--- config.mk ---
export PLATFORM = ihp-sg13g2
export DESIGN_NAME = interrupt_accept_sequencer
export DESIGN_NICKNAME = d
export VERILOG_FILES = /design/src/rtl/interrupt_accept_sequencer.sv
export SDC_FILE = /design/constraint.sdc
export NUM_CORES = 1
export LEC_CHECK = 0
export BUFFER_PORTS_ARGS = -buffer_cell sg13g2_buf_2
export CAP_MARGIN = 20
export CORE_MARGIN = 20
export CORE_UTILIZATION = 50
export CTS_CLUSTER_DIAMETER = 30
export CTS_CLUSTER_SIZE = 4
export DETAILED_ROUTE_END_ITERATION = 12
export HOLD_SLACK_MARGIN = 0.12
export PLACE_DENSITY = 0.81
export SKIP_CTS_REPAIR_TIMING = 1
export SYNTH_ARGS = -nofsm -noshare
export SYNTH_HDL_FRONTEND = slang
export SYNTH_SLANG_ARGS = --single-unit
--- constraint.sdc ---
create_clock -name clk -period 1.3 [get_ports clk]
set_input_delay 0.13 -clock clk [delete_from_list [all_inputs] [get_ports clk]]
set_output_delay 0.13 -clock clk [all_outputs]
set_load 0.1 [all_outputs]
--- src/rtl/interrupt_accept_sequencer.sv ---
// rtl/interrupt_accept_sequencer.sv - interrupt acceptance, stacking and vector fetch sequencer
// Optional bus-ack watchdog enabled by defining INT_SEQ_WDOG_EN.
module interrupt_accept_sequencer #(
  parameter int                ADDR_W      = 24,
  parameter logic [ADDR_W-1:0] VEC_BASE    = '0,
  parameter int                VEC_SHIFT   = 2,
  parameter int                WDOG_CYCLES = 255
) (
  input  logic              clk,
  input  logic              rst_n,
  input  logic              interrupt_request,
  input  logic [7:0]        vector_number,
  input  logic              NMI_req,
  input  logic [2:0]        int_level,
  input  logic              INTM0,
  input  logic              INTM1,
  input  logic              I_bit,
  input  logic              inst_boundary,
  input  logic [23:0]       pc_in,
  input  logic [7:0]        ccr_in,
  input  logic [7:0]        exr_in,
  input  logic [ADDR_W-1:0] sp_in,
  input  logic              mem_ack,
  input  logic [15:0]       mem_rdata,
  output logic              int_ack,
  output logic [7:0]        ack_vector,
  output logic              busy,
  output logic              mem_req,
  output logic              mem_we,
  output logic [ADDR_W-1:0] mem_addr,
  output logic [15:0]       mem_wdata,
  output logic [ADDR_W-1:0] sp_out,
  output logic [23:0]       pc_out,
  output logic              load,
  output logic              I_set,
  output logic [2:0]        exr_mask_out,
  output logic              seq_error
);

  typedef enum logic [2:0] {
    S_IDLE, S_ACK, S_PUSH_EXR, S_PUSH_PCL, S_PUSH_PCH, S_FETCH_H, S_FETCH_L, S_UPDATE
  } state_t;

  localparam logic [ADDR_W-1:0] WORD_BYTES = ADDR_W'(2);
  localparam logic [7:0]        NMI_VECTOR = 8'd7;
  localparam logic [2:0]        NMI_LEVEL  = 3'd7;

  state_t            state_q, state_d;
  logic [7:0]        vec_q, vec_d;
  logic [2:0]        lvl_q, lvl_d;
  logic              mode2_q, mode2_d;
  logic [23:0]       pc_q, pc_d;
  logic [7:0]        ccr_q, ccr_d;
  logic [7:0]        exr_q, exr_d;
  logic [ADDR_W-1:0] sp_cur_q, sp_cur_d;
  logic [7:0]        vec_hi_q, vec_hi_d;
  logic              int_ack_q, int_ack_d;
  logic [7:0]        ack_vector_q, ack_vector_d;
  logic              busy_q, busy_d;
  logic              mem_req_q, mem_req_d;
  logic              mem_we_q, mem_we_d;
  logic [ADDR_W-1:0] mem_addr_q, mem_addr_d;
  logic [15:0]       mem_wdata_q, mem_wdata_d;
  logic [ADDR_W-1:0] sp_out_q, sp_out_d;
  logic [23:0]       pc_out_q, pc_out_d;
  logic              load_q, load_d;
  logic              i_set_q, i_set_d;
  logic [2:0]        exr_mask_q, exr_mask_d;

  logic              accept;
  logic              xfer_done;
  logic [ADDR_W-1:0] vec_addr;
  logic [ADDR_W-1:0] sp_next;

  // Acceptance window: NMI always wins; maskable requests need mode 0 with I clear, or mode 2.
  assign accept    = inst_boundary &
                     (NMI_req | (interrupt_request & ~INTM0 & (INTM1 | ~I_bit)));
  assign xfer_done = mem_req_q & mem_ack;
  assign vec_addr  = VEC_BASE + (ADDR_W'(vec_q) << VEC_SHIFT);
  assign sp_next   = sp_cur_q - WORD_BYTES;

`ifdef INT_SEQ_WDOG_EN
  logic [15:0] wdog_q, wdog_d;
  logic        seq_error_q, seq_error_d;
`endif

  // Next-state and next-output computation for the whole acceptance sequence.
  always_comb begin
    state_d      = state_q;
    vec_d        = vec_q;
    lvl_d        = lvl_q;
    mode2_d      = mode2_q;
    pc_d         = pc_q;
    ccr_d        = ccr_q;
    exr_d        = exr_q;
    sp_cur_d     = sp_cur_q;
    vec_hi_d     = vec_hi_q;
    int_ack_d    = 1'b0;
    ack_vector_d = ack_vector_q;
    busy_d       = busy_q;
    mem_req_d    = mem_req_q;
    mem_we_d     = mem_we_q;
    mem_addr_d   = mem_addr_q;
    mem_wdata_d  = mem_wdata_q;
    sp_out_d     = sp_out_q;
    pc_out_d     = pc_out_q;
    load_d       = 1'b0;
    i_set_d      = i_set_q;
    exr_mask_d   = exr_mask_q;
`ifdef INT_SEQ_WDOG_EN
    wdog_d       = wdog_q;
    seq_error_d  = 1'b0;
`endif

    case (state_q)
      S_IDLE: begin
        if (accept) begin
          vec_d        = NMI_req ? NMI_VECTOR : vector_number;
          lvl_d        = NMI_req ? NMI_LEVEL : int_level;
          mode2_d      = INTM1;
          pc_d         = pc_in;
          ccr_d        = ccr_in;
          exr_d        = exr_in;
          sp_cur_d     = sp_in;
          int_ack_d    = 1'b1;
          ack_vector_d = NMI_req ? NMI_VECTOR : vector_number;
          busy_d       = 1'b1;
          state_d      = S_ACK;
        end
      end

      S_ACK: begin
        // First push; EXR goes first in mode 2, otherwise PC low word.
        mem_req_d  = 1'b1;
        mem_we_d   = 1'b1;
        mem_addr_d = sp_next;
        sp_cur_d   = sp_next;
        if (mode2_q) begin
          mem_wdata_d = {8'h00, exr_q};
          state_d     = S_PUSH_EXR;
        end else begin
          mem_wdata_d = pc_q[15:0];
          state_d     = S_PUSH_PCL;
        end
      end

      S_PUSH_EXR: begin
        if (xfer_done) begin
          mem_addr_d  = sp_next;
          sp_cur_d    = sp_next;
          mem_wdata_d = pc_q[15:0];
          state_d     = S_PUSH_PCL;
        end
      end

      S_PUSH_PCL: begin
        if (xfer_done) begin
          mem_addr_d  = sp_next;
          sp_cur_d    = sp_next;
          mem_wdata_d = {ccr_q, pc_q[23:16]};
          state_d     = S_PUSH_PCH;
        end
      end

      S_PUSH_PCH: begin
        if (xfer_done) begin
          mem_we_d    = 1'b0;
          mem_addr_d  = vec_addr;
          mem_wdata_d = 16'h0000;
          state_d     = S_FETCH_H;
        end
      end

      S_FETCH_H: begin
        if (xfer_done) begin
          // Only the low byte of the high vector word forms PC[23:16].
          vec_hi_d   = mem_rdata[7:0];
          mem_addr_d = vec_addr + WORD_BYTES;
          state_d    = S_FETCH_L;
        end
      end

      S_FETCH_L: begin
        if (xfer_done) begin
          mem_req_d  = 1'b0;
          pc_out_d   = {vec_hi_q, mem_rdata};
          sp_out_d   = sp_cur_q;
          load_d     = 1'b1;
          i_set_d    = ~mode2_q;
          exr_mask_d = mode2_q ? lvl_q : exr_q[2:0];
          state_d    = S_UPDATE;
        end
      end

      S_UPDATE: begin
        busy_d  = 1'b0;
        i_set_d = 1'b0;
        state_d = S_IDLE;
      end

      default: begin
        state_d   = S_IDLE;
        busy_d    = 1'b0;
        mem_req_d = 1'b0;
        mem_we_d  = 1'b0;
      end
    endcase

`ifdef INT_SEQ_WDOG_EN
    // Each transfer gets WDOG_CYCLES unacknowledged cycles before the sequence is abandoned.
    if (mem_req_q) begin
      if (mem_ack) begin
        wdog_d = '0;
      end else if (wdog_q == 16'(WDOG_CYCLES - 1)) begin
        wdog_d      = '0;
        state_d     = S_IDLE;
        busy_d      = 1'b0;
        mem_req_d   = 1'b0;
        mem_we_d    = 1'b0;
        load_d      = 1'b0;
        i_set_d     = 1'b0;
        seq_error_d = 1'b1;
      end else begin
        wdog_d = wdog_q + 16'd1;
      end
    end else begin
      wdog_d = '0;
    end
`endif
  end

  // State and registered outputs; reset abandons any partially stacked frame.
  always_ff @(posedge clk) begin
    if (!rst_n) begin
      state_q      <= S_IDLE;
      vec_q        <= '0;
      lvl_q        <= '0;
      mode2_q      <= 1'b0;
      pc_q         <= '0;
      ccr_q        <= '0;
      exr_q        <= '0;
      sp_cur_q     <= '0;
      vec_hi_q     <= '0;
      int_ack_q    <= 1'b0;
      ack_vector_q <= '0;
      busy_q       <= 1'b0;
      mem_req_q    <= 1'b0;
      mem_we_q     <= 1'b0;
      mem_addr_q   <= '0;
      mem_wdata_q  <= '0;
      sp_out_q     <= '0;
      pc_out_q     <= '0;
      load_q       <= 1'b0;
      i_set_q      <= 1'b0;
      exr_mask_q   <= '0;
`ifdef INT_SEQ_WDOG_EN
      wdog_q       <= '0;
      seq_error_q  <= 1'b0;
`endif
    end else begin
      state_q      <= state_d;
      vec_q        <= vec_d;
      lvl_q        <= lvl_d;
      mode2_q      <= mode2_d;
      pc_q         <= pc_d;
      ccr_q        <= ccr_d;
      exr_q        <= exr_d;
      sp_cur_q     <= sp_cur_d;
      vec_hi_q     <= vec_hi_d;
      int_ack_q    <= int_ack_d;
      ack_vector_q <= ack_vector_d;
      busy_q       <= busy_d;
      mem_req_q    <= mem_req_d;
      mem_we_q     <= mem_we_d;
      mem_addr_q   <= mem_addr_d;
      mem_wdata_q  <= mem_wdata_d;
      sp_out_q     <= sp_out_d;
      pc_out_q     <= pc_out_d;
      load_q       <= load_d;
      i_set_q      <= i_set_d;
      exr_mask_q   <= exr_mask_d;
`ifdef INT_SEQ_WDOG_EN
      wdog_q       <= wdog_d;
      seq_error_q  <= seq_error_d;
`endif
    end
  end

  assign int_ack      = int_ack_q;
  assign ack_vector   = ack_vector_q;
  assign busy         = busy_q;
  assign mem_req      = mem_req_q;
  assign mem_we       = mem_we_q;
  assign mem_addr     = mem_addr_q;
  assign mem_wdata    = mem_wdata_q;
  assign sp_out       = sp_out_q;
  assign pc_out       = pc_out_q;
  assign load         = load_q;
  assign I_set        = i_set_q;
  assign exr_mask_out = exr_mask_q;

`ifdef INT_SEQ_WDOG_EN
  assign seq_error = seq_error_q;
`else
  // No watchdog: the error pulse can never occur (expression is constant 0).
  assign seq_error = (WDOG_CYCLES < 0);
`endif

endmodule
### After elaboration in Yosys (flattened, before gate mapping)

Index checks and enable logic that the tools add are counted.

| cells by class | value |
|---|---|
| reduce and logical (&&, ||, !) cells | 22 |
| bitwise logic cells | 9 |
| add/subtract/negate cells | 2 |
| equal/unequal tests | 14 |
| multiplexer cells | 31 |

Operator list:

| kind | number |
|---|---|
| two-way mux 24 bit | 4 |
| one-hot mux 24 bit (4 select lines) | 1 |
| one-hot mux 24 bit (3 select lines) | 1 |
| two-way mux 16 bit | 4 |
| one-hot mux 16 bit (4 select lines) | 1 |
| two-way mux 3 bit | 8 |
| one-hot mux 3 bit (8 select lines) | 1 |
| subtractor 24 x 2 -> 24 bit, second input constant | 1 |
| AND reduction 2 bit | 9 |
| equality test 3 bit, second input constant | 4 |
| != test 2 bit, second input constant | 6 |
| adder 10 x 2 -> 11 bit, second input constant | 1 |
| two-way mux 8 bit | 1 |
| one-hot mux 1 bit (2 select lines) | 4 |
| AND reduction 4 bit | 2 |
| nonzero test 2 bit | 4 |
| nonzero test 4 bit | 2 |
| equality test 3 x 2 -> 1 bit, second input constant | 2 |
| two-way mux 1 bit | 6 |
| AND reduction 6 bit | 1 |
| AND 1 bit | 4 |
| equality test 3 x 1 -> 1 bit, second input constant | 1 |
| logical NOT 3 bit | 1 |
| NOT 1 bit | 3 |
| other kinds (5) | 6 |

| storage, ports and cells | value |
|---|---|
| output and inout port bits | 106 |
| flip-flop bits (word level) | 184 |

### Longest topological paths before layout

Gate-level depths: netlist (run 1).

| logic depth | value |
|---|---|
| depth after elaboration | 7 |
| depth in mapped cells | 9 |
| mapped depth without buffers | 5 |

### Worst setup path after synthesis (run 1)

No wires, ideal clock.

| timing path | value |
|---|---|
| kind | register to register |
| from | register mem_req_q (netlist: mem_req) |
| to | register mem_addr_q[8] (netlist: mem_addr[8]) |
| setup time | 126 ps |
| required time | 1,174 ps |
| arrival time | 1,417 ps |
| clock period less this slack | 1,543 ps |
| buffers on the path | 4 |
| stages on the path, launching flop included | 10 |
| setup slack | -243 ps |
| path through | dfrbpq_1 buf_2 nand3b_1 or2_1 buf_1 and2_1 buf_2 buf_2 a21o_1 a21oi_1 |

| between the ends | value |
|---|---|
| cells in the longest elaborated chain, start to end | 3 |

RTL lines:

| item | line | text |
|---|---|---|
| start, declared | 60 | `logic mem_req_q, mem_req_d;` |
| start signal, assigned | 273 | `mem_req_q <= mem_req_d;` |
| AND 1 bit * | 78 | `assign xfer_done = mem_req_q & mem_ack;` |
| != test 2 x 1 -> 1 bit (no source line) or != test 2 bit (tied branches) | - |  |
| AND reduction 4 bit (no source line) * | - |  |
| end signal, assigned | 275 | `mem_addr_q <= mem_addr_d;` |
| end, declared | 62 | `logic [ADDR_W-1:0] mem_addr_q, mem_addr_d;` |

Every way passes the cells marked *; elsewhere a longest branch is shown, timed or not.
A chain may end at the register's enable or synchronous reset.

### Final worst setup path (run 1)

| timing path | value |
|---|---|
| from | register state_q[1] |
| to | register ccr_q[1] |

| between the ends | value |
|---|---|
| cells in the longest elaborated chain, start to end | 2 |

RTL lines:

| item | line | text |
|---|---|---|
| start, declared | 48 | `state_t state_q, state_d;` |
| start signal, assigned | 261 | `state_q <= state_d;` |
| logical NOT 3 bit | 115 | `case (state_q)` |
| AND reduction 2 bit (no source line) | - |  |
| end signal, assigned | 266 | `ccr_q <= ccr_d;` |
| end, declared | 53 | `logic [7:0] ccr_q, ccr_d;` |

No other way between the ends.

==> results of run 1 <==
flip-flops by register name, summed over array words and instances (netlist names), 16 cells and up:
signal,count
mem_addr,24
mem_wdata,16
pc_out,24
pc_q,24
sp_cur_q,24
sp_out,24
where the power goes:
part	switching (uW)	internal (uW)
clock	1820	3680
sequential	154	8130
combinational	1910	1130
total	3890	12900
cell families (layout without fill, tap and decap cells):
kind of cell / after synthesis / after routing
and+or+nand+nor: 398 / 398
AOI/OAI and AO/OA: 321 / 321
DFF: 184 / 184
buffers and inverters: 135 / 596
xor gates and xnor gates: 11 / 11
muxes: 10 / 10
other: 2 / 185
area by class of cell:
type,count,area (um2),share of cell area [%]
inverter,20,116.1,0.4792
tie,185,1343,5.541
clock buffer,50,1511,6.237
multi-input combinational,740,6907,28.51
clock inverter,8,43.55,0.1797
timing repair buffer,518,5291,21.83
sequential,184,9019,37.22
synthesized netlist by cell type (all sizes together):
| cell | count | area [um2] |
|---|---|---|
| nand2 | 208 | 1510 |
| dfrbpq | 184 | 9014 |
| a21oi | 150 | 1361 |
| buf | 115 | 1145 |
| o21ai | 113 | 1025 |
| nor3 | 46 | 431.8 |
| nor2 | 41 | 301.2 |
| a221oi | 33 | 479.0 |
| a21o | 23 | 292.1 |
| nand3 | 23 | 208.7 |
| inv | 20 | 114.3 |
| nand4 | 19 | 206.8 |
| and2 | 17 | 154.2 |
| mux2 | 10 | 181.4 |
| nand2b | 9 | 81.65 |
| nand3b | 8 | 101.6 |
| nor4 | 7 | 108.9 |
| and3 | 6 | 76.20 |
| xnor2 | 6 | 87.09 |
| xor2 | 5 | 72.58 |
| and4 | 3 | 43.55 |
| nor2b | 3 | 27.22 |
| or2 | 3 | 27.22 |
| or3 | 3 | 38.10 |
| a22oi | 2 | 21.70 |
| or4 | 2 | 29.03 |
| tiehi | 1 | 7.258 |
| tielo | 1 | 7.258 |
worst max path at each step:
| stage | to | slack, ns | depth (start not counted) |
|---|---|---|---|
| after floorplan | mem_addr[8] | -0.02 | 9 |
| after CTS | mem_wdata[7] | -0.1 | 7 |
| after global placement | mem_wdata[7] | -0.02 | 7 |
| final | ccr_q[1] | -0.03 | 8 |
| after global routing | ccr_q[1] | -0.09 | 8 |
| after detailed placement | ack_vector[0] | -0.12 | 10 |
worst reg2reg max path: cells and delay by family (launching register included):
kind / cells / stage delay, ns
AOI/OAI and AO/OA: 1 / 0.17
buffers and inverters: 4 / 0.48
DFF: 1 / 0.20
and+or+nand+nor: 3 / 0.33
per-stage QoR:
step,hold WS [ns],utilization (%),power (uW)
finish,0.1373,72.27,16830
global route,0.1590,72.27,17350
CTS,-0.09490,66.94,16470
detailed placement,0.2776,62.31,11020
global placement,0.2743,62.28,10960
floorplan,0.2358,-,10300
per-layer routing:
layer   vias up  wire [um]  part of all wire, %
Metal5        -         83                 0.18
Metal4        7       2882                  6.2
Metal3      462      18070                   39
Metal2     4632      25450                   55
Metal1     4919          -                    -
==> flow_summary.ini, run 1 <==
[outcome]
status = finished, violations left
violations = fanout limit, setup timing

[worst_setup_path]
reg2reg_slack_ns = -0.03
arrival_ns = 1.54
cp-startpoint = state_q[1]
end_kind = flop
crit_buf_inv = 4
r2r_end = ccr_q[1]
max_stage_delay_ns = 0.20
rr_worst_depth = 8
critPathTopFamily = buffers and inverters
critPathMostFrequentCell = buf_4
start_kind = flop
r2r_start = state_q[1]
crit_fanout = 8
cpMaxStageDelayCell = dfrbpq_1
path_cells = buf_4, or3_1, nor3_1, buf_4, buf_8, buf_2, nand2_1, a21oi_1
crit_required_ns = 1.51
crit_type = reg2reg

[route]
wl_um = 46490
viasPerCell = 5.877
vias = 10020
drtAntennaViolNets = 0
post_drt_wl_per_cell_um = 27.27
drt-pass1-iter-count = 5
dr.first_iter.drc_count = 647
drcViolationCount = 0

[floorplanning]
initial_utilization_pct = 51.16
nWellTaps = 0
die_h_um = 225.2
die_area_um2 = 50720
pin_count = 206
core_um2 = 33530
die_x_um = 225.2
row_count = 48

[timing]
finClkSkew_ns = 0.01375
layout_setup_ws_ns = -0.02746
fmax_ghz = 0.7533
finalSetupTns_ns = -0.02775
tightest_slew_ns = 0.3085
slew_violations = 0
hold_viol_final = 0
drv_fanout = 1
relSlewSlack_pct = 87.70
min_period_ns = 1.327
finalSetupViolCount = 2
finalCritPeriodShare_pct = 102.1

[final_layout]
diodes = 0
finalInstanceArea_um2 = 24230
layout_commonest_cell = buf_2
fill_cells = 1507
fin_nets = 1798
final_cell_mix = buf_2, nand2_1, tiehi
fin_cells = 1705
syn_to_final_growth_pct = 41.26
layout-drive-gt1-share_pct = 19.59

[pwr]
vdd_drop_max_v = 0.01531
powerDensity_nw_per_um2 = 694.4
leakagePower_uw = 0.7648

[min_path]
whs_endpoint = sp_cur_q[2]
whs_path_depth = 5
min_from = sp_in[2]
min_path_type = in2reg

[clocking]
clock_path_buffers = 3
cts_buffers = 49
clk_latency_ns = 0.38
cts_sinks = 184
cts.clk_slew.worst_paths_ns = 0.04
root_buffer = buf_8
htreeDepth = 5
cts_tree = done

[synth]
ys_seq_area_share_pct = 52.55
synth_compound_area_share_pct = 18.53
muxShareOfSynthArea_pct = 1.058
synth_comb_area_leader = simple AND/OR/NAND/NOR gates
synth_xor_xnor_area_share_pct = 0.9308
synth.distinct_cells = 36
synth.avg_cell_area_um2 = 16.17
syn_area_um2 = 17150
ys_ff_latch = 184
synth-simple-area-share_pct = 19.51
synth_cells = 1061
yosysWarningCount = 1

[global_route]
grt_max_degree = 17
antenna_found_initial = 0
grt_pass1_vias = 9167
metal3_usage_pct = 15.65
grt_use_metal2_pct = 28.77
top_usage_layer = Metal2
grt_pass1_wl_um = 63660
grt_usage_pct = 10.82
grt_overflow = 0
use_metal4_pct = 0.3701

[placed_design]
dpl_cell_area_um2 = 20890
port_buffers = 204
dpl.hpwl_um = 33760
placed_cells_incl_taps = 1537
dp_slack_ns = -0.1159
gp_congestion = 0.5590

[job]
timing.max_cap.violations = 0
(Power assumes the default switching activity.)
==> run 2, diff against run 1 <==
- BUFFER_PORTS_ARGS: -buffer_cell sg13g2_buf_2 -> -buffer_cell sg13g2_buf_1
- CORE_UTILIZATION: 50 -> 56
- PLACE_DENSITY: 0.81 -> 0.83
- clock period: 1.3 -> 1.5 ns (I/O delays scaled with it)
==> run 2 against run 1 <==
The flow finishes with violations (fanout limit). Largest cell class unchanged. Clock skew fell by 0.0034 ns. Critical path type unchanged. Sequential power fell by 13%. Critical endpoint is now sp_cur_q[15]. Clock power fell by 14%.
==> flow_summary.ini, run 2 (synthesized netlist as in run 1, its figures left out) <==
[timing]
finalCritPeriodShare_pct = 98.66
hold_ws_ns = 0.1242
tightest_slew_ns = 0.4673
relSlewSlack_pct = 81.36
drv_fanout = 1
hold_viol_final = 0
slew_violations = 0
finClkSkew_ns = 0.01039
layout_setup_ws_ns = 0.02005
finalSetupViolCount = 0
min_period_ns = 1.480
finalSetupTns_ns = 0
fmax_ghz = 0.6757

[global_route]
grt_pass1_vias = 8996
metal3_usage_pct = 17.05
grt_use_metal2_pct = 30.01
grt_overflow = 0
grt_usage_pct = 11.46
antenna_found_initial = 0
grt_max_degree = 17
use_metal4_pct = 0.2412
grt_pass1_wl_um = 61130
top_usage_layer = Metal2

[pwr]
p_int_uw = 11010
powerDensity_nw_per_um2 = 616.8
combPwrFrac_pct = 16.2
clkPwrFrac_pct = 33.3
p_sw_uw = 3269
vdd_drop_max_v = 0.01510
swShare_pct = 22.89
leakagePower_uw = 0.5788
seq_power_share_pct = 50.6

[floorplanning]
core_um2 = 29720
nWellTaps = 0
initial_utilization_pct = 57.72
die_x_um = 215.0
pin_count = 206
die_area_um2 = 46230
die_h_um = 215.0
row_count = 45

[job]
timing.max_cap.violations = 0

[placed_design]
gp_congestion = 0.5703
dp_slack_ns = 0.02736
dpl.hpwl_um = 32020
dpl_cell_area_um2 = 20030
port_buffers = 204

[outcome]
status = finished, violations left
violations = fanout limit

[worst_setup_path]
crit_fanout = 8
arrival_ns = 1.72
start_kind = flop
crit_type = reg2reg
cpMaxStageDelayCell = dfrbpq_1
path_cells = buf_1, nor3_2, buf_2, buf_1, nand2b_1, a221oi_1, nor4_1
max_stage_delay_ns = 0.21
critPathMostFrequentCell = buf_1
end_kind = flop
crit_required_ns = 1.74

[clocking]
htreeDepth = 5
cts_tree = done
cts_buffers = 49
clock_path_buffers = 3
cts.clk_slew.worst_paths_ns = 0.03
cts_sinks = 184
clk_latency_ns = 0.37
root_buffer = buf_8

[route]
vias = 9776
viasPerCell = 5.950
drcViolationCount = 0
wl_um = 45490
dr.first_iter.drc_count = 753
post_drt_wl_per_cell_um = 27.69
drt-pass1-iter-count = 5
drtAntennaViolNets = 0

[final_layout]
regArea_um2 = 9016
layout-drive-gt1-share_pct = 5.173
syn_to_final_growth_pct = 34.95
fin_nets = 1736
diodes = 0
multiInputGateArea_um2 = 6875
fill_cells = 1195
layout_commonest_cell = buf_1
finalInstanceArea_um2 = 23150
final_cell_mix = buf_1, nand2_1, tiehi

[min_path]
min_path_type = in2reg
## run 2: worst paths after layout
check,start,end,slack (ns),depth (start not counted)
worst max-delay path,state_q[1],sp_cur_q[15],0.02,7
worst min-delay path,mem_ack,mem_req,0.12,4
worst max register to register,state_q[1],sp_cur_q[15],0.02,7
worst min register to register,mem_addr[20],mem_addr[20],0.29,2
## run 2: area by class of cell
cell class / count / area share, %
inverters: 20 / 0.4938
clock buffers: 50 / 6.529
repair buffers: 456 / 18.34
tie cells: 185 / 5.800
flip-flops and latches: 184 / 38.95
clock inverters: 8 / 0.1881
multi-input cells: 740 / 29.70
## run 2: power groups by stage
stage,sequential [uW],clock [uW],combinational (uW)
final,7220,4750,2310
after global routing,7250,4980,2480
after CTS,7220,4750,2060
after detailed placement,7270,0,2040
after global placement,7260,0,2000
after floorplan,7590,0,1310
## run 2: per-layer routing
| layer | part of all wire, % | wire length, um | up-vias |
|---|---|---|---|
| Metal1 | - | - | 4790 |
| Metal2 | 54 | 24380 | 4508 |
| Metal3 | 40 | 18020 | 469 |
| Metal4 | 6.7 | 3041 | 9 |
| Metal5 | 0.11 | 48 | - |
## run 2: worst max-delay path, delay by kind of cell, from the launching register on
family / cells / cell delay, ns
buffers and inverters: 3 / 0.53
AND/OR/NAND/NOR: 3 / 0.43
flip-flops: 1 / 0.21
AO/OA/AOI/OAI: 1 / 0.19
## run 2: through the flow
stage	cells	utilization [%]	power, uW
after floorplan	1244	-	8900
after global placement	1487	67.40	9266
after detailed placement	1487	67.40	9315
after CTS	1545	72.63	14030
after global routing	1643	77.89	14700
final	1643	77.89	14280
==> run 3, diff against run 2 <==
--- a/config.mk
+++ b/config.mk
@@ -15,5 +15,5 @@
 export HOLD_SLACK_MARGIN = 0.12
 export PLACE_DENSITY = 0.83
-export SKIP_CTS_REPAIR_TIMING = 1
+export SLEW_MARGIN = 25
 export SYNTH_ARGS = -nofsm -noshare
 export SYNTH_HDL_FRONTEND = slang
==> constraint.sdc (replaced) <==
create_clock -name clk -period 1.5 [get_ports clk]
set_input_delay 0.075 -clock clk [delete_from_list [all_inputs] [get_ports clk]]
set_output_delay 0.075 -clock clk [all_outputs]
set_load 0.1 [all_outputs]
==> run 3 against run 2 <==
The run still ends with fanout limit unresolved. Clock-buffer cell count unchanged. Largest power group unchanged. Flip-flop and latch count unchanged. Non-clock buffer count increased by 6.
==> flow_summary.ini, run 3 (synthesized netlist as in run 1, its figures left out) <==
[final_layout]
layout-drive-gt1-share_pct = 5.155
syn_to_final_growth_pct = 35.55
fin_nets = 1742
fin_cells = 1649
final_cell_mix = buf_1, nand2_1, tiehi
fill_cells = 1202
layout_commonest_cell = buf_1
diodes = 0

[route]
wirelength_metal2_um = 24320
post_drt_wl_per_cell_um = 27.43
wl_metal3_um = 18070
wl_um = 45230
vias = 9822
dr.first_iter.drc_count = 677
drcViolationCount = 0
drtAntennaViolNets = 0
wl_metal4_um = 2773
drt-pass1-iter-count = 5
viasPerCell = 5.956

[timing]
slew_violations = 0
finalSetupTns_ns = 0
finalSetupViolCount = 0
finClkSkew_ns = 0.01769
relSlewSlack_pct = 81.15
rsz0062_at_grt = false
min_period_ns = 1.420
tightest_slew_ns = 0.4726
hold_viol_final = 0
drv_fanout = 1
layout_setup_ws_ns = 0.07991
finalCritPeriodShare_pct = 94.67
fmax_ghz = 0.7042

[floorplanning]
die_h_um = 215.0
row_count = 45
die_x_um = 215.0
die_area_um2 = 46230
pin_count = 206
core_um2 = 29720
nWellTaps = 0
initial_utilization_pct = 57.72

[pwr]
leakagePower_uw = 0.5709
powerDensity_nw_per_um2 = 615.0
vdd_drop_max_v = 0.03494

[clocking]
cts_tree = done
htreeDepth = 5
root_buffer = buf_8
cts_sinks = 184
cts.clk_slew.worst_paths_ns = 0.03
cts_buffers = 49
clock_path_buffers = 3
clk_latency_ns = 0.38

[min_path]
whs_path_depth = 4
min_path_type = in2reg

[outcome]
status = finished, violations left
violations = fanout limit

[worst_setup_path]
crit_required_ns = 1.73
crit_fanout = 8
rr_worst_depth = 7
start_kind = flop
end_kind = flop
crit_type = reg2reg
arrival_ns = 1.65

[placed_design]
dp_slack_ns = 0.08126
dpl.hpwl_um = 31880
port_buffers = 204
placed_cells_incl_taps = 1490
gp_congestion = 0.5725

[global_route]
grt_pass1_vias = 9588
grt_pass1_wl_um = 67870
grt_usage_pct = 12.87
grt_max_degree = 17
antenna_found_initial = 1
grt_overflow = 0

[job]
timing.max_cap.violations = 0
## run 3: cell types whose count changed in the layout (fill, tap and decap cells not counted), sizes merged
cell / change
dlygate4sd3: +6
## run 3: area by class of cell
cell class	count	area (um2)	share of cell area, %
sequential	184	9016	38.77
inverter	20	114.3	0.4916
timing repair buffer	462	4351	18.71
multi-input combinational	740	6873	29.56
tie	185	1343	5.774
clock inverter	8	43.55	0.1873
clock buffer	50	1511	6.500
## run 3: power breakdown
| part | switching [uW] | internal (uW) |
|---|---|---|
| registers | 176 | 7050 |
| logic | 1530 | 789 |
| clock network | 1560 | 3190 |
## run 3: path summary, 6_finish.rpt
kind / startpoint / end / slack (ns)
setup / recovery: state_q[0] / mem_wdata[14] / 0.08
hold reg to reg: mem_addr[21] / mem_addr[21] / 0.29
setup reg to reg: state_q[0] / mem_wdata[14] / 0.08
hold / removal: mem_rdata[11] / pc_out[11] / 0.25
## run 3: timing repair
item                                    4_1_cts  5_1_grt
resized for setup                             0        6
setup buffers                                 0        5
endpoints found under the hold margin       106        0
endpoints found under the setup margin        0       24
hold buffers                                 96        0
## run 3: worst max-delay path, stage by stage (launching register included)
cell and delay [ns]:
dfrbpq_1 0.27, buf_2 0.16, nand2_1 0.10, nor2_1 0.11, buf_1 0.17, buf_1 0.21
a221oi_1 0.15, nor3_1 0.12
## run 3: through the flow
step                      total power [uW]  area [um2]  hold slack [ns]  util, %
after CTS                            14190       23190           0.2234    78.04
after global routing                 14750       23250           0.1984    78.24
after global placement                9275       20070           0.2401    67.53
after floorplan                       8900       18480           0.1808        -
final                                14300       23250           0.2475    78.24
after detailed placement              9321       20070           0.2448    67.53
## run 3: routing by layer
layer	up-vias	GRT usage (%)	share of wire, %
Metal1	4800	-	-
Metal2	4559	34.89	54
Metal3	450	18.02	40
Metal4	13	0.5307	6.1
Metal5	-	0	0.15
